===== config.mk =====
export PLATFORM = asap7
export DESIGN_NAME = mc_ctrl_flat
export DESIGN_NICKNAME = d
export VERILOG_FILES = /design/src/rtl/mc_ctrl_pkg.sv /design/src/rtl/mc_ctrl_if.sv /design/src/rtl/mc_ctrl_decode.sv /design/src/rtl/mc_ctrl.sv /design/src/flat_wrapper.sv
export SDC_FILE = /design/constraint.sdc
export NUM_CORES = 1
export LEC_CHECK = 0
export ABC_CLOCK_PERIOD_IN_PS = 335
export BUFFER_PORTS_ARGS = -buffer_cell BUFx2_ASAP7_75t_R
export CAP_MARGIN = 20
export CORE_MARGIN = 1
export CORE_UTILIZATION = 25
export CORNER = BC
export CTS_CLUSTER_SIZE = 12
export DETAILED_ROUTE_END_ITERATION = 10
export PLACE_DENSITY_LB_ADDON = 0.2
export SETUP_SLACK_MARGIN = 5.0
export SLEW_MARGIN = 20
export SYNTH_ARGS = -nofsm -noshare
export SYNTH_HDL_FRONTEND = slang
export SYNTH_SLANG_ARGS = --single-unit

===== constraint.sdc =====
# times in ps, capacitances in fF
create_clock -name clk -period 335 [get_ports clk]
set_input_delay 67 -clock clk [delete_from_list [all_inputs] [get_ports clk]]
set_output_delay 67 -clock clk [all_outputs]
set_load 2 [all_outputs]

===== src/rtl/mc_ctrl_pkg.sv =====
// Shared encodings, RV32I opcodes, FSM state codes and decode record for the
// multi-cycle control sequencer.
package mc_ctrl_pkg;

    localparam logic [1:0] RF_WSEL_ALU = 2'd0;
    localparam logic [1:0] RF_WSEL_PC4 = 2'd1;
    localparam logic [1:0] RF_WSEL_EXT = 2'd2;
    localparam logic [1:0] RF_WSEL_RDO = 2'd3;

    localparam logic [2:0] SEXT_I = 3'd0;
    localparam logic [2:0] SEXT_S = 3'd1;
    localparam logic [2:0] SEXT_B = 3'd2;
    localparam logic [2:0] SEXT_U = 3'd3;
    localparam logic [2:0] SEXT_J = 3'd4;

    localparam logic [1:0] NPC_PC4  = 2'd0;
    localparam logic [1:0] NPC_BR   = 2'd1;
    localparam logic [1:0] NPC_JAL  = 2'd2;
    localparam logic [1:0] NPC_JALR = 2'd3;

    localparam logic [3:0] ALU_ADD  = 4'd0;
    localparam logic [3:0] ALU_SUB  = 4'd1;
    localparam logic [3:0] ALU_SLL  = 4'd2;
    localparam logic [3:0] ALU_SLT  = 4'd3;
    localparam logic [3:0] ALU_SLTU = 4'd4;
    localparam logic [3:0] ALU_XOR  = 4'd5;
    localparam logic [3:0] ALU_SRL  = 4'd6;
    localparam logic [3:0] ALU_SRA  = 4'd7;
    localparam logic [3:0] ALU_OR   = 4'd8;
    localparam logic [3:0] ALU_AND  = 4'd9;
    localparam logic [3:0] ALU_BEQ  = 4'd10;
    localparam logic [3:0] ALU_BNE  = 4'd11;
    localparam logic [3:0] ALU_BLT  = 4'd12;
    localparam logic [3:0] ALU_BGE  = 4'd13;
    localparam logic [3:0] ALU_BLTU = 4'd14;
    localparam logic [3:0] ALU_BGEU = 4'd15;

    localparam logic [6:0] OPC_LUI    = 7'b0110111;
    localparam logic [6:0] OPC_AUIPC  = 7'b0010111;
    localparam logic [6:0] OPC_JAL    = 7'b1101111;
    localparam logic [6:0] OPC_JALR   = 7'b1100111;
    localparam logic [6:0] OPC_BRANCH = 7'b1100011;
    localparam logic [6:0] OPC_LOAD   = 7'b0000011;
    localparam logic [6:0] OPC_STORE  = 7'b0100011;
    localparam logic [6:0] OPC_OP_IMM = 7'b0010011;
    localparam logic [6:0] OPC_OP     = 7'b0110011;

    localparam logic [2:0] ST_IDLE   = 3'd0;
    localparam logic [2:0] ST_FETCH  = 3'd1;
    localparam logic [2:0] ST_DECODE = 3'd2;
    localparam logic [2:0] ST_EXEC   = 3'd3;
    localparam logic [2:0] ST_MEM    = 3'd4;
    localparam logic [2:0] ST_WB     = 3'd5;
    localparam logic [2:0] ST_TRAP   = 3'd6;

    typedef enum logic [2:0] {
        CL_ALU    = 3'd0,
        CL_LOAD   = 3'd1,
        CL_STORE  = 3'd2,
        CL_BRANCH = 3'd3,
        CL_JUMP   = 3'd4,
        CL_LUI    = 3'd5
    } ins_class_e;

    typedef struct packed {
        logic [3:0] alu_op;
        logic       asel;
        logic       bsel;
        logic [2:0] sext_op;
        logic [1:0] rf_wsel;
        logic [1:0] npc_op;
        ins_class_e cls;
        logic       illegal;
    } dec_t;

    function automatic logic [3:0] alu_from_funct(input logic [2:0] f3, input logic alt);
        logic [3:0] op;
        case (f3)
            3'b000:  op = alt ? ALU_SUB : ALU_ADD;
            3'b001:  op = ALU_SLL;
            3'b010:  op = ALU_SLT;
            3'b011:  op = ALU_SLTU;
            3'b100:  op = ALU_XOR;
            3'b101:  op = alt ? ALU_SRA : ALU_SRL;
            3'b110:  op = ALU_OR;
            default: op = ALU_AND;
        endcase
        return op;
    endfunction

    function automatic logic [3:0] alu_for_branch(input logic [2:0] f3);
        logic [3:0] op;
        case (f3)
            3'b001:  op = ALU_BNE;
            3'b100:  op = ALU_BLT;
            3'b101:  op = ALU_BGE;
            3'b110:  op = ALU_BLTU;
            3'b111:  op = ALU_BGEU;
            default: op = ALU_BEQ;
        endcase
        return op;
    endfunction

endpackage


===== src/rtl/mc_ctrl_if.sv =====
// Instruction/data memory handshakes plus datapath control bundle between the
// sequencer (master) and the memories/datapath (slave).
interface mc_ctrl_if #(
    parameter int CNT_W = 32
);
    logic [31:0]      inst;
    logic             imem_req;
    logic             imem_ack;
    logic             ir_we;
    logic             dmem_req;
    logic             dmem_we;
    logic             dmem_ack;
    logic             br_flag;
    logic [3:0]       alu_op;
    logic             alu_asel;
    logic             alu_bsel;
    logic [2:0]       sext_op;
    logic [1:0]       rf_wsel;
    logic             rf_we;
    logic [1:0]       npc_op;
    logic             pc_we;
    logic             fault;
    logic [CNT_W-1:0] instret;

    modport master (
        input  inst, imem_ack, dmem_ack, br_flag,
        output imem_req, ir_we, dmem_req, dmem_we, alu_op, alu_asel, alu_bsel,
               sext_op, rf_wsel, rf_we, npc_op, pc_we, fault, instret
    );

    modport slave (
        output inst, imem_ack, dmem_ack, br_flag,
        input  imem_req, ir_we, dmem_req, dmem_we, alu_op, alu_asel, alu_bsel,
               sext_op, rf_wsel, rf_we, npc_op, pc_we, fault, instret
    );
endinterface


===== src/rtl/mc_ctrl_decode.sv =====
// Combinational RV32I decoder: registered opcode/funct fields to datapath
// selects, instruction class and an illegal-encoding flag.
module mc_ctrl_decode
    import mc_ctrl_pkg::*;
(
    input  logic [6:0] i_opcode,
    input  logic [2:0] i_funct3,
    input  logic [6:0] i_funct7,
    output dec_t       o_dec
);

    always_comb begin
        o_dec         = '0;
        o_dec.alu_op  = ALU_ADD;
        o_dec.sext_op = SEXT_I;
        o_dec.rf_wsel = RF_WSEL_ALU;
        o_dec.npc_op  = NPC_PC4;
        o_dec.cls     = CL_ALU;
        case (i_opcode)
            OPC_LUI: begin
                o_dec.cls     = CL_LUI;
                o_dec.sext_op = SEXT_U;
                o_dec.bsel    = 1'b1;
                o_dec.rf_wsel = RF_WSEL_EXT;
            end
            OPC_AUIPC: begin
                o_dec.sext_op = SEXT_U;
                o_dec.asel    = 1'b1;
                o_dec.bsel    = 1'b1;
            end
            OPC_JAL: begin
                o_dec.cls     = CL_JUMP;
                o_dec.sext_op = SEXT_J;
                o_dec.asel    = 1'b1;
                o_dec.bsel    = 1'b1;
                o_dec.rf_wsel = RF_WSEL_PC4;
                o_dec.npc_op  = NPC_JAL;
            end
            OPC_JALR: begin
                o_dec.cls     = CL_JUMP;
                o_dec.bsel    = 1'b1;
                o_dec.rf_wsel = RF_WSEL_PC4;
                o_dec.npc_op  = NPC_JALR;
                o_dec.illegal = (i_funct3 != 3'b000);
            end
            OPC_BRANCH: begin
                o_dec.cls     = CL_BRANCH;
                o_dec.sext_op = SEXT_B;
                o_dec.npc_op  = NPC_BR;
                o_dec.alu_op  = alu_for_branch(i_funct3);
                o_dec.illegal = (i_funct3 inside {3'b010, 3'b011});
            end
            OPC_LOAD: begin
                o_dec.cls     = CL_LOAD;
                o_dec.bsel    = 1'b1;
                o_dec.rf_wsel = RF_WSEL_RDO;
                o_dec.illegal = (i_funct3 inside {3'b011, 3'b110, 3'b111});
            end
            OPC_STORE: begin
                o_dec.cls     = CL_STORE;
                o_dec.sext_op = SEXT_S;
                o_dec.bsel    = 1'b1;
                o_dec.illegal = (i_funct3 > 3'b010);
            end
            OPC_OP_IMM: begin
                // Only the shift-right immediate uses funct7[5] (SRAI); ADDI has no subtract form.
                o_dec.bsel    = 1'b1;
                o_dec.alu_op  = alu_from_funct(i_funct3, (i_funct3 == 3'b101) && i_funct7[5]);
                o_dec.illegal = ((i_funct3 == 3'b001) && (i_funct7 != 7'b0000000)) ||
                                ((i_funct3 == 3'b101) && ((i_funct7 & 7'b1011111) != 7'b0000000));
            end
            OPC_OP: begin
                o_dec.alu_op  = alu_from_funct(i_funct3, i_funct7[5]);
                o_dec.illegal = !((i_funct7 == 7'b0000000) ||
                                  ((i_funct7 == 7'b0100000) &&
                                   ((i_funct3 == 3'b000) || (i_funct3 == 3'b101))));
            end
            default: o_dec.illegal = 1'b1;
        endcase
    end

endmodule


===== src/rtl/mc_ctrl.sv =====
// Multi-cycle FETCH/DECODE/EXEC/MEM/WB sequencer with memory-ack timeout,
// sticky fault and retired-instruction counter.
module mc_ctrl
    import mc_ctrl_pkg::*;
#(
    parameter int MEM_TIMEOUT = 16,
    parameter int CNT_W       = 32
) (
    input  logic     clk,
    input  logic     rst_n,
    mc_ctrl_if.master bus
);

    localparam int               WAIT_W    = $clog2(MEM_TIMEOUT + 1);
    localparam logic [WAIT_W-1:0] WAIT_LAST = WAIT_W'(MEM_TIMEOUT - 1);

    logic [2:0]        r_state;
    logic [2:0]        w_state_next;
    logic [WAIT_W-1:0] r_wait;
    logic [WAIT_W-1:0] w_wait_next;
    logic [6:0]        r_opcode;
    logic [2:0]        r_funct3;
    logic [6:0]        r_funct7;
    logic              r_fault;
    logic [CNT_W-1:0]  r_instret;
    dec_t              w_dec;

    logic              w_imem_req;
    logic              w_ir_we;
    logic              w_dmem_req;
    logic              w_dmem_we;
    logic [3:0]        w_alu_op;
    logic              w_alu_asel;
    logic              w_alu_bsel;
    logic [2:0]        w_sext_op;
    logic [1:0]        w_rf_wsel;
    logic              w_rf_we;
    logic [1:0]        w_npc_op;
    logic              w_pc_we;

    mc_ctrl_decode u_decode (
        .i_opcode (r_opcode),
        .i_funct3 (r_funct3),
        .i_funct7 (r_funct7),
        .o_dec    (w_dec)
    );

    // The wait counter defaults to zero, so every state entry starts a fresh count.
    always_comb begin
        w_state_next = r_state;
        w_wait_next  = '0;
        case (r_state)
            ST_IDLE:   w_state_next = ST_FETCH;
            ST_FETCH: begin
                if (bus.imem_ack)
                    w_state_next = ST_DECODE;
                else if (r_wait == WAIT_LAST)
                    w_state_next = ST_TRAP;
                else
                    w_wait_next = r_wait + WAIT_W'(1);
            end
            ST_DECODE: w_state_next = w_dec.illegal ? ST_TRAP : ST_EXEC;
            ST_EXEC: begin
                case (w_dec.cls)
                    CL_BRANCH:         w_state_next = ST_FETCH;
                    CL_LOAD, CL_STORE: w_state_next = ST_MEM;
                    default:           w_state_next = ST_WB;
                endcase
            end
            ST_MEM: begin
                if (bus.dmem_ack)
                    w_state_next = (w_dec.cls == CL_STORE) ? ST_FETCH : ST_WB;
                else if (r_wait == WAIT_LAST)
                    w_state_next = ST_TRAP;
                else
                    w_wait_next = r_wait + WAIT_W'(1);
            end
            ST_WB:     w_state_next = ST_FETCH;
            ST_TRAP:   w_state_next = ST_TRAP;
            default:   w_state_next = ST_IDLE;
        endcase
    end

    always_ff @(posedge clk or negedge rst_n) begin
        if (!rst_n) begin
            r_state   <= ST_IDLE;
            r_wait    <= '0;
            r_opcode  <= '0;
            r_funct3  <= '0;
            r_funct7  <= '0;
            r_fault   <= 1'b0;
            r_instret <= '0;
        end else begin
            r_state <= w_state_next;
            r_wait  <= w_wait_next;
            if (w_ir_we) begin
                r_opcode <= bus.inst[6:0];
                r_funct3 <= bus.inst[14:12];
                r_funct7 <= bus.inst[31:25];
            end
            if (w_state_next == ST_TRAP)
                r_fault <= 1'b1;
            if (w_pc_we)
                r_instret <= r_instret + CNT_W'(1);
        end
    end

    // ALU selects and immediate format stay stable from EXEC through write-back.
    always_comb begin
        w_imem_req = 1'b0;
        w_ir_we    = 1'b0;
        w_dmem_req = 1'b0;
        w_dmem_we  = 1'b0;
        w_alu_op   = '0;
        w_alu_asel = 1'b0;
        w_alu_bsel = 1'b0;
        w_sext_op  = '0;
        w_rf_wsel  = '0;
        w_rf_we    = 1'b0;
        w_npc_op   = NPC_PC4;
        w_pc_we    = 1'b0;
        if (r_state inside {ST_EXEC, ST_MEM, ST_WB}) begin
            w_alu_op   = w_dec.alu_op;
            w_alu_asel = w_dec.asel;
            w_alu_bsel = w_dec.bsel;
        end
        if (r_state inside {ST_DECODE, ST_EXEC, ST_MEM, ST_WB})
            w_sext_op = w_dec.sext_op;
        case (r_state)
            ST_FETCH: begin
                w_imem_req = 1'b1;
                w_ir_we    = bus.imem_ack;
            end
            ST_EXEC: begin
                if (w_dec.cls == CL_BRANCH) begin
                    w_npc_op = NPC_BR;
                    w_pc_we  = 1'b1;
                end
            end
            ST_MEM: begin
                w_dmem_req = 1'b1;
                w_dmem_we  = (w_dec.cls == CL_STORE);
                w_pc_we    = (w_dec.cls == CL_STORE) && bus.dmem_ack;
            end
            ST_WB: begin
                w_rf_wsel = w_dec.rf_wsel;
                w_rf_we   = 1'b1;
                w_npc_op  = w_dec.npc_op;
                w_pc_we   = 1'b1;
            end
            default: ;
        endcase
    end

    assign bus.imem_req = w_imem_req;
    assign bus.ir_we    = w_ir_we;
    assign bus.dmem_req = w_dmem_req;
    assign bus.dmem_we  = w_dmem_we;
    assign bus.alu_op   = w_alu_op;
    assign bus.alu_asel = w_alu_asel;
    assign bus.alu_bsel = w_alu_bsel;
    assign bus.sext_op  = w_sext_op;
    assign bus.rf_wsel  = w_rf_wsel;
    assign bus.rf_we    = w_rf_we;
    assign bus.npc_op   = w_npc_op;
    assign bus.pc_we    = w_pc_we;
    assign bus.fault    = r_fault;
    assign bus.instret  = r_instret;

endmodule


===== src/flat_wrapper.sv =====
// flat-port wrapper written by rule: the top's interface ports become plain ports
module mc_ctrl_flat import mc_ctrl_pkg::*;
#(
    parameter int MEM_TIMEOUT = 16,
    parameter int CNT_W       = 32
)
  (clk, rst_n, bus_inst, bus_imem_ack, bus_dmem_ack, bus_br_flag, bus_imem_req, bus_ir_we, bus_dmem_req, bus_dmem_we, bus_alu_op, bus_alu_asel, bus_alu_bsel, bus_sext_op, bus_rf_wsel, bus_rf_we, bus_npc_op, bus_pc_we, bus_fault, bus_instret);
  mc_ctrl_if #(.CNT_W(CNT_W)) bus_i ();
  input  logic clk;
  input  logic rst_n;
  input wire logic [$bits(bus_i.inst)-1:0] bus_inst;
  input wire logic [$bits(bus_i.imem_ack)-1:0] bus_imem_ack;
  input wire logic [$bits(bus_i.dmem_ack)-1:0] bus_dmem_ack;
  input wire logic [$bits(bus_i.br_flag)-1:0] bus_br_flag;
  output wire logic [$bits(bus_i.imem_req)-1:0] bus_imem_req;
  output wire logic [$bits(bus_i.ir_we)-1:0] bus_ir_we;
  output wire logic [$bits(bus_i.dmem_req)-1:0] bus_dmem_req;
  output wire logic [$bits(bus_i.dmem_we)-1:0] bus_dmem_we;
  output wire logic [$bits(bus_i.alu_op)-1:0] bus_alu_op;
  output wire logic [$bits(bus_i.alu_asel)-1:0] bus_alu_asel;
  output wire logic [$bits(bus_i.alu_bsel)-1:0] bus_alu_bsel;
  output wire logic [$bits(bus_i.sext_op)-1:0] bus_sext_op;
  output wire logic [$bits(bus_i.rf_wsel)-1:0] bus_rf_wsel;
  output wire logic [$bits(bus_i.rf_we)-1:0] bus_rf_we;
  output wire logic [$bits(bus_i.npc_op)-1:0] bus_npc_op;
  output wire logic [$bits(bus_i.pc_we)-1:0] bus_pc_we;
  output wire logic [$bits(bus_i.fault)-1:0] bus_fault;
  output wire logic [$bits(bus_i.instret)-1:0] bus_instret;
  assign bus_i.inst = bus_inst;
  assign bus_i.imem_ack = bus_imem_ack;
  assign bus_i.dmem_ack = bus_dmem_ack;
  assign bus_i.br_flag = bus_br_flag;
  assign bus_imem_req = bus_i.imem_req;
  assign bus_ir_we = bus_i.ir_we;
  assign bus_dmem_req = bus_i.dmem_req;
  assign bus_dmem_we = bus_i.dmem_we;
  assign bus_alu_op = bus_i.alu_op;
  assign bus_alu_asel = bus_i.alu_asel;
  assign bus_alu_bsel = bus_i.alu_bsel;
  assign bus_sext_op = bus_i.sext_op;
  assign bus_rf_wsel = bus_i.rf_wsel;
  assign bus_rf_we = bus_i.rf_we;
  assign bus_npc_op = bus_i.npc_op;
  assign bus_pc_we = bus_i.pc_we;
  assign bus_fault = bus_i.fault;
  assign bus_instret = bus_i.instret;
  mc_ctrl #(.MEM_TIMEOUT(MEM_TIMEOUT), .CNT_W(CNT_W)) u_core (.clk(clk), .rst_n(rst_n), .bus(bus_i));
endmodule

==> results of run 1 <==
## cells in the final DEF (no fill, tap or decap), types with 3 or more instances in the layout
master	Yosys	layout
BUFx3	3	3
OR4x1	10	10
AOI21x1	4	4
INVx1	47	47
BUFx2	8	73
OAI21x1	8	8
BUFx8	0	3
XNOR2x1	5	5
OR3x1	19	19
AND4x1	5	5
AO221x1	4	4
OR5x1	8	8
AND3x1	24	24
AO21x1	24	24
OR2x2	6	6
XNOR2x2	23	23
BUFx4	0	9
NAND2x1	8	8
NOR2x1	24	24
DFFASRHQNx1	58	58
TIEHIx1	1	58
AND2x2	15	15
OA21x2	16	16
## state kept, by name, indices dropped and copies added (netlist names)
| name | flops |
|---|---|
| u_core.r_state | 3 |
| u_core.r_opcode | 7 |
| u_core.r_funct7 | 7 |
| u_core.r_funct3 | 3 |
| u_core.bus.instret | 32 |
| u_core.r_wait | 5 |
| u_core.bus.fault | 1 |
## metal layers
layer,GRT usage,routed length (um)
M7,0,0
M2,0.110,404
M6,0,0
M3,0.0957,465
M4,0.0231,90
M5,0.0234,47
## cell usage after synthesis, drive strengths merged, types with 10 or more instances
library cell	number	area (um^2)
AND3	24	2.10
INV	48	2.11
OR4	10	1.02
AO21	24	2.10
OA21	16	1.63
DFFASRHQN	58	22.0
AND2	16	1.46
OR3	19	1.66
BUF	12	0.991
XNOR2	28	4.56
NOR2	24	2.10
## kinds of logic (layout without fill, tap and decap cells)
kind of cell,after synthesis,in the layout,share of synthesized area
AOI/OAI and AO/OA,63,63,0.140
and+or+nand+nor,123,123,0.240
DFF,58,58,0.457
buffers and inverters,60,138,0.0645
other,1,58,0.000909
xor gates and xnor gates,29,29,0.0981
## worst max path at each step
stage | start | end | slack (ps) | cells after the start
finish | u_core.r_state[1] | bus_sext_op[2] | 21 | 6
global route | u_core.r_state[0] | bus_ir_we | 7 | 5
CTS | u_core.r_opcode[6] | bus_pc_we | 18 | 6
detailed placement | u_core.r_opcode[6] | u_core.bus.instret[25] | 54 | 6
global placement | u_core.r_opcode[6] | u_core.bus.instret[25] | 55 | 6
floorplan | u_core.r_opcode[6] | u_core.bus.instret[24] | 66 | 7
## stage by stage
stage	setup slack, ps	instances	hold slack (ps)
after floorplan	66.1	391	43.7
after global placement	54.7	556	45.6
after detailed placement	53.9	556	45.5
after CTS	18.2	571	31.1
after global routing	6.70	571	28.8
final	20.9	571	33.0
## area by class of cell
class | count | area, um^2 | share of cell area
tie cells | 58 | 2.54 | 0.0423
clock buffers | 14 | 1.75 | 0.0292
inverters | 48 | 2.11 | 0.0353
multi-input cells | 215 | 23.0 | 0.384
well taps | 102 | 2.97 | 0.0496
flip-flops and latches | 58 | 22.0 | 0.367
clock inverters | 1 | 0.0729 | 0.00122
repair buffers | 75 | 5.51 | 0.0919
## power groups by stage
stage / Sequential [uW] / Combinational (uW) / Clock, uW
6_report: 378 / 414 / 223
5_1_grt: 385 / 438 / 236
4_1_cts: 378 / 418 / 228
3_5_place_dp: 383 / 417 / 0
3_3_place_gp: 383 / 415 / 0
2_1_floorplan: 342 / 393 / 0
## worst max-delay path, delay by kind of cell (launching register included)
kind,cells,cell delay (ps)
AOI/OAI and AO/OA,1,27
buffers and inverters,2,41
DFF,1,64
and+or+nand+nor,3,68
==> reports/metrics.csv, run 1 <==
stage,metric,value,unit
run_status,status,completed,
die,pin_count,89,
hold_path,hold_end,u_core.r_funct7[3],
die,rows,51,
hold_path,hp-start,bus_inst[28],
clock_network,cts.sink_count,58,
hold_path,whs_path_depth,2,
critical_path,critPathMaxStageDelay,64,ps
synth,yosysUniqueCellTypes,32,
synth,ys.warnings.count,1,
timing,worst_pin_slew,199,ps
clock_network,cts_setup_buffers,0,
power,power_frac_seq,0.372,
cells_and_area,syn_to_final_growth,24.5,%
clock_network,post_cts_resize_count,0,
timing,finClkSkew,2.55,ps
global_routing,grt_pass1_wl,1620,um
die,start_util,0.253,
global_routing,globalRouteOverflowTotal,0,
timing,period_needed,314,ps
critical_path,cp-end-kind,output pin,
global_routing,grt_usage,0.0511,
clock_network,clockBufferDepth,2,
detailed_routing,drtIter0Drc,82,
timing,setup_tns,0,ps
critical_path,regToRegSetupSlack,53,ps
cells_and_area,fin_nets,502,
global_routing,grt_max_degree,59,
detailed_routing,wl_per_cell,1.76,um
critical_path,reg2reg_depth,6,
critical_path,worst-endpoint-arrival,247,ps
cells_and_area,final_cell_area,60.0,um^2
power,p_int,623,uW
detailed_routing,first_pass_iters,2,
clock_network,cts_tree,built,
die,dieArea,252,um^2
detailed_routing,viasPerCell,6.01,
die,die_x,15.9,um
synth,yosysSeqAreaShare,0.457,
clock_network,cts_made_buffers,9,
synth,synth-seq-cells,58,
timing,setup_viol_count_final,0,
placement,gp_congestion,0.551,
synth,syn-cell-area,48.1,um^2
hold_path,hold_class,input port to flip-flop,
timing,slew_headroom,0.379,
die,die_height,15.9,um
power,switching_share,0.386,
critical_path,crit_chain,INVx1 > AND3x1 > AO21x1 > OR2x2 > AND3x1 > BUFx2,
clock_network,insertion_delay,46,ps
clock_network,cts.clk_slew.worst_paths,15,ps
clock_network,clockRootBuffer,BUFx4,
detailed_routing,drc,0,
power,power.leakage,0.0303,uW
placement,dp_hpwl,766,um
global_routing,grt_pass1_vias,3340,
timing,report.final.slew_viol_count,0,
synth,synth.avg_cell_area,0.144,um^2
placement,placed_area,58.1,um^2
power,p_per_area,16900,mW/mm^2
power,power,1010,uW
critical_path,rr_startpoint,u_core.r_opcode[6],
cells_and_area,fin_util,0.315,
clock_network,htreeDepth,3,
clock_network,postCtsHoldBufs,0,
timing,rsz0062_at_grt,false,
critical_path,critPathLaunchType,flip-flop,
placement,numPortBuffers,72,
detailed_routing,routed_wirelength,1010,um
critical_path,worst_path_most_repeated_cell,AND3x1,
die,core_area,190,um^2
critical_path,critPathKind,flip-flop to output pin,
power,peakVddDrop,2340,uV
cells_and_area,drive_above_1_share,0.335,
synth,async_flop_share,1.00,
critical_path,r2r-end,u_core.bus.instret[25],
detailed_routing,antenna_left,0,
critical_path,worstPathRequired,268,ps
power,comb_power_share,0.408,
critical_path,critPathMaxFanout,10,
synth,ys.flop_type,DFFASRHQNx1,
synth,syn_inst,334,
cells_and_area,antenna_cells,0,
power,p_switching,392,uW
detailed_routing,via_count,3431,
cells_and_area,n_fill_cell,984,
power,clockPowerShare,0.220,
flow_run,drv_cap,0,
timing,final.period_utilization,0.938,
timing,fmax,3180,MHz
timing,finalHoldViolations,0,
critical_path,crit_slowest_cell,DFFASRHQNx1,
Note: power is estimated with default switching activity, not from simulation.
==> inputs of run 2 (changes only) <==
--- a/config.mk
+++ b/config.mk
@@ -13,7 +13,7 @@
 export CORNER = BC
 export CTS_CLUSTER_SIZE = 12
 export DETAILED_ROUTE_END_ITERATION = 10
-export PLACE_DENSITY_LB_ADDON = 0.2
+export PLACE_DENSITY = 0.49
 export SETUP_SLACK_MARGIN = 5.0
 export SLEW_MARGIN = 20
 export SYNTH_ARGS = -nofsm -noshare
==> reports/metrics.csv, run 2 (synthesis gave the netlist of run 1 again) <==
stage,metric,value,unit
run_status,status,completed,
clock_network,htreeDepth,3,
detailed_routing,viasPerCell,6.01,
timing,report.final.slew_viol_count,0,
die,die_x,15.9,um
critical_path,regToRegSetupSlack,54,ps
global_routing,grt_usage,0.0508,
detailed_routing,wl_m2,387,um
clock_network,cts_setup_buffers,0,
hold_path,whs_path_depth,2,
global_routing,globalRouteOverflowTotal,0,
placement,numPortBuffers,72,
cells_and_area,n_fill_cell,930,
critical_path,cp-end-kind,output pin,
power,p_per_area,16700,mW/mm^2
global_routing,grt_pass1_wl,1610,um
timing,period_needed,314,ps
cells_and_area,fin_nets,503,
placement,gp_congestion,0.554,
die,die_height,15.9,um
timing,slew_headroom,0.329,
die,rows,51,
critical_path,critPathKind,flip-flop to output pin,
flow_run,drv_cap,0,
cells_and_area,layout_common_cells,"BUFx2, DFFASRHQNx1, TIEHIx1",
global_routing,grt_max_degree,59,
clock_network,post_cts_resize_count,0,
placement,dp_hpwl,765,um
clock_network,cts.clk_slew.worst_paths,16,ps
power,peakVddDrop,3520,uV
clock_network,insertion_delay,46,ps
cells_and_area,antenna_cells,0,
detailed_routing,wl_per_cell,1.76,um
timing,finClkSkew,2.78,ps
placement,place_ws,54.1,ps
power,power.leakage,0.0303,uW
timing,setup_ws,21.1,ps
hold_path,hold_end,u_core.r_funct7[1],
clock_network,cts_tree,built,
critical_path,r2r-end,u_core.bus.instret[23],
timing,rsz0062_at_grt,false,
clock_network,cts.sink_count,58,
die,pin_count,89,
detailed_routing,drc,0,
clock_network,cts_made_buffers,9,
critical_path,reg2reg_depth,7,
cells_and_area,largest_reg_flops,32,
critical_path,critPathLaunchType,flip-flop,
detailed_routing,first_pass_iters,4,
hold_path,hold_class,input port to flip-flop,
timing,setup_tns,0,ps
cells_and_area,final_common_cell,BUFx2,
clock_network,postCtsHoldBufs,0,
clock_network,clockRootBuffer,BUFx4,
detailed_routing,route.m3.wl,485,um
die,core_area,190,um^2
critical_path,worst-endpoint-arrival,247,ps
timing,finalHoldViolations,0,
detailed_routing,via_count,3445,
cells_and_area,syn_to_final_growth,24.5,%
detailed_routing,routed_wirelength,1010,um
timing,final.period_utilization,0.937,
critical_path,rr_startpoint,u_core.r_opcode[6],
hold_path,hp-start,bus_inst[26],
critical_path,crit_start,u_core.r_state[1],
timing,setup_viol_count_final,0,
global_routing,grt_pass1_vias,3407,
detailed_routing,antenna_left,0,
die,dieArea,252,um^2
cells_and_area,fin_util,0.315,
critical_path,critPathMaxFanout,10,
timing,worst_pin_slew,215,ps
die,start_util,0.253,
cells_and_area,drive_above_1_share,0.338,
detailed_routing,m4WireLength,74,um
detailed_routing,drtIter0Drc,133,
critical_path,worstPathRequired,268,ps
clock_network,clockBufferDepth,2,
timing,fmax,3190,MHz
-- run 2: cell types whose count changed in the layout (fill, tap and decap cells not counted), sizes merged --
cell and change:
BUF -1, INV +3
-- run 2: layout make-up --
class	count	area (um^2)	area share
well taps	102	2.97	0.0496
inverters	48	2.11	0.0353
clock inverters	4	0.292	0.00486
clock buffers	12	1.44	0.0241
multi-input cells	215	23.0	0.384
flip-flops and latches	58	22.0	0.367
repair buffers	76	5.60	0.0934
tie cells	58	2.54	0.0423
-- run 2: metal layers --
| layer | GRT usage | vias to the layer above | part of all wire |
|---|---|---|---|
| M1 | - | 1329 | - |
| M2 | 0.107 | 1921 | 0.38 |
| M3 | 0.0979 | 144 | 0.48 |
| M4 | 0.0190 | 51 | 0.073 |
| M5 | 0.0263 | 0 | 0.059 |
| M6 | 0 | 0 | 0 |
| M7 | 0 | - | 0 |
-- run 2: worst max path at each step --
stage                             end  slack [ps]  depth (start not counted)
6_report               bus_sext_op[2]          21                          6
5_1_grt                     bus_pc_we           6                          6
4_1_cts                     bus_pc_we          18                          6
3_5_place_dp   u_core.bus.instret[23]          54                          7
3_3_place_gp   u_core.bus.instret[23]          53                          7
2_1_floorplan  u_core.bus.instret[24]          66                          7
-- run 2: per-stage QoR --
step	area, um^2	hold WS [ps]	power [uW]	cells
final	60.0	32.1	1000	573
after global routing	60.0	29.3	1050	573
after CTS	60.0	30.0	1010	573
after detailed placement	58.2	45.6	800	557
after global placement	58.2	45.1	798	557
after floorplan	50.6	43.7	735	391
-- run 2: critical path: stages, from the launching register on --
cell	delay, ps
DFFASRHQNx1	63
INVx1	25
AND3x1	29
AO21x1	26
OR2x2	22
AND3x1	18
BUFx2	15
-- run 2: where the power goes --
| part | internal [uW] | total [uW] | leakage [uW] | switching, uW |
|---|---|---|---|---|
| Combinational | 203 | 414 | 0.0226 | 210 |
| Sequential | 291 | 378 | 0.00639 | 87.1 |
| Clock | 110 | 212 | 0.00134 | 103 |
| Total | 604 | 1000 | 0.0303 | 400 |
==> inputs of run 3 (changes only) <==
--- a/config.mk
+++ b/config.mk
@@ -18,4 +18,6 @@
 export SLEW_MARGIN = 20
 export SYNTH_ARGS = -nofsm -noshare
 export SYNTH_HDL_FRONTEND = slang
+export SYNTH_HIERARCHICAL = 1
+export SYNTH_MINIMUM_KEEP_SIZE = 0
 export SYNTH_SLANG_ARGS = --single-unit
==> reports/metrics.csv, run 3 <==
stage,metric,value,unit
timing,final.period_utilization,1.01,
die,die_x,16.2,um
synth,yosysUniqueCellTypes,31,
global_routing,grt_pass1_wl,1830,um
timing,report.final.slew_viol_count,0,
cells_and_area,final_cell_area,63.2,um^2
synth,ys.flop_type,DFFASRHQNx1,
cells_and_area,final_common_cell,BUFx2,
synth,yosysSeqAreaShare,0.438,
timing,slew_headroom,0.385,
timing,rsz0062_at_grt,true,
detailed_routing,routed_wirelength,1150,um
synth,synth_area_leaders,"DFFASRHQNx1, XNOR2x2, AO21x1",
clock_network,cts_made_buffers,9,
synth,synth_most_common_cell,INVx1,
synth,async_flop_share,1.00,
placement,place_ws,14.4,ps
critical_path,crit_slowest_cell,DFFASRHQNx1,
synth,syn-cell-area,50.2,um^2
timing,finClkSkew,3.20,ps
timing,fmax,2950,MHz
clock_network,cts_tree,built,
cells_and_area,layout_common_cells,"BUFx2, DFFASRHQNx1, TIEHIx1",
detailed_routing,drtIter0Drc,83,
die,start_util,0.254,
run_status,status,finished with violations,
cells_and_area,antenna_cells,0,
critical_path,crit_buf_inv,4,
clock_network,clockRootBuffer,BUFx4,
die,core_area,198,um^2
timing,period_needed,339,ps
critical_path,critPathMaxFanout,5,
timing,setup_ws,-4.39,ps
power,p_per_area,18600,mW/mm^2
detailed_routing,wl_per_cell,1.86,um
clock_network,clockBufferDepth,2,
placement,numPortBuffers,72,
critical_path,crit_chain,INVx2 > BUFx6f > AND4x1 > AND3x1 > AO22x2 > OR2x2 > AND3x1 > AOI21x1 > AND2x2 > INVx2 > BUFx3,
timing,worst_pin_slew,197,ps
cells_and_area,fin_nets,546,
critical_path,worstPathRequired,268,ps
clock_network,insertion_delay,46,ps
detailed_routing,via_count,3809,
critical_path,worst-endpoint-arrival,272,ps
clock_network,cts.sink_count,58,
power,power.leakage,0.0362,uW
cells_and_area,drive_above_1_share,0.374,
synth,synth_commonest_cells,"INVx1, DFFASRHQNx1, AO21x1",
detailed_routing,viasPerCell,6.17,
power,peakVddDrop,3810,uV
global_routing,globalRouteOverflowTotal,0,
clock_network,htreeDepth,3,
synth,ys.warnings.count,34,
critical_path,critPathKind,flip-flop to output pin,
critical_path,critPathMaxStageDelay,44,ps
critical_path,cp-end-kind,output pin,
die,die_height,16.2,um
placement,dp_hpwl,846,um
die,pin_count,89,
global_routing,grt_usage,0.0540,
critical_path,critPathLaunchType,flip-flop,
detailed_routing,antenna_left,0,
global_routing,grt_max_degree,59,
synth,synth_top_cell_by_area,DFFASRHQNx1,
detailed_routing,drc,0,
placement,gp_congestion,0.562,
detailed_routing,first_pass_iters,4,
timing,finalHoldViolations,0,
synth,synth.avg_cell_area,0.136,um^2
die,rows,52,
die,dieArea,261,um^2
flow_run,drv_cap,0,
cells_and_area,syn_to_final_growth,26.0,%
synth,synth_top_area_share,0.438,
hold_path,hold_class,input port to flip-flop,
cells_and_area,largest_reg_flops,32,
timing,setup_viol_count_final,1,
run_status,violations,setup timing,
clock_network,cts.clk_slew.worst_paths,16,ps
synth,syn_inst,369,
placement,placed_area,60.2,um^2
global_routing,grt_pass1_vias,3577,
critical_path,cp_top_family,simple AND/OR/NAND/NOR gates,
synth,synth-seq-cells,58,
run 3: changes by cell type in the layout (fill, tap and decap cells not counted), sizes merged, moves of 3 or more:
cell	change
OAI21	-5
BUF	+13
NOR2	-16
AO21	+10
AO32	+3
AND3	+6
INV	+17
OR4	+9
OA21	-12
AND2	+6
AO221	-3
XOR2	+3
OR2	+4
run 3: worst paths after layout:
| path | startpoint | endpoint | slack, ps | depth (start not counted) |
|---|---|---|---|---|
| setup / recovery | u_core/r_opcode[1] | bus_pc_we | -4 | 11 |
| hold / removal | bus_inst[27] | u_core/r_funct7[2] | 34 | 2 |
| setup reg to reg | u_core/r_opcode[6] | u_core/bus.instret[22] | 16 | 13 |
| hold reg to reg | u_core/bus.fault | u_core/bus.fault | 46 | 2 |
| max in group asynchronous | rst_n | u_core/r_state[2] | 239 | 1 |
| min in group asynchronous | rst_n | u_core/bus.instret[29] | 59 | 1 |
run 3: cells by family (layout without fill, tap and decap cells):
family	count (synthesis)	in the layout	synth area share
AOI/OAI and AO/OA	59	59	0.120
xor gates and xnor gates	34	34	0.109
buffers and inverters	83	170	0.0845
DFF	58	58	0.438
other	1	58	0.000872
and+or+nand+nor	134	134	0.248
run 3: routing by layer:
metal | vias up | part of all wire | GRT usage | wire [um]
M6 | 0 | 0 | 0 | 0
M7 | - | 0 | 0 | 0
M4 | 39 | 0.080 | 0.0218 | 92
M1 | 1462 | - | - | -
M5 | 0 | 0.021 | 0.0157 | 24
M3 | 185 | 0.45 | 0.0996 | 518
M2 | 2123 | 0.45 | 0.128 | 510
run 3: final cells by class:
| class | count | area (um^2) |
|---|---|---|
| clock inverter | 3 | 0.248 |
| tap | 104 | 3.03 |
| clock buffer | 12 | 1.56 |
| multi-input combinational | 227 | 24.0 |
| tie | 58 | 2.54 |
| timing repair buffer | 89 | 6.84 |
| sequential | 58 | 22.0 |
| fill | 971 | 135 |
| inverter | 66 | 3.02 |
run 3: stage by stage:
| step | instances | power (uW) | util | hold slack, ps | setup TNS (ps) |
|---|---|---|---|---|---|
| after floorplan | 426 | 838 | - | 46.2 | 0 |
| after global placement | 592 | 931 | 0.304 | 46.7 | 0 |
| after detailed placement | 592 | 934 | 0.304 | 46.2 | 0 |
| after CTS | 615 | 1180 | 0.318 | 31.8 | -4.76 |
| after global routing | 617 | 1220 | 0.319 | 30.8 | -17.3 |
| final | 617 | 1180 | 0.319 | 34.0 | -4.39 |
run 3: timing repair:
item / in CTS / in global routing
setup buffers: 8 / 2
resized for setup: 9 / 6
pin swaps: 5 / 3
hold buffers: 0 / 0
setup endpoints to repair: 2 / 7
run 3: power by group:
| group | switching (uW) | total (uW) | internal, uW |
|---|---|---|---|
| clock network | 103 | 226 | 122 |
| logic | 289 | 546 | 257 |
| registers | 58.9 | 404 | 345 |
| total | 452 | 1180 | 724 |
run 3: worst register-to-register path: cells and delay by family, from the launching register on:
kind            cells  stage delay, ps
simple gates        6             128
compound gates      2              61
buf+inv             4              50
flops               1              45
xor+xnor            1              22
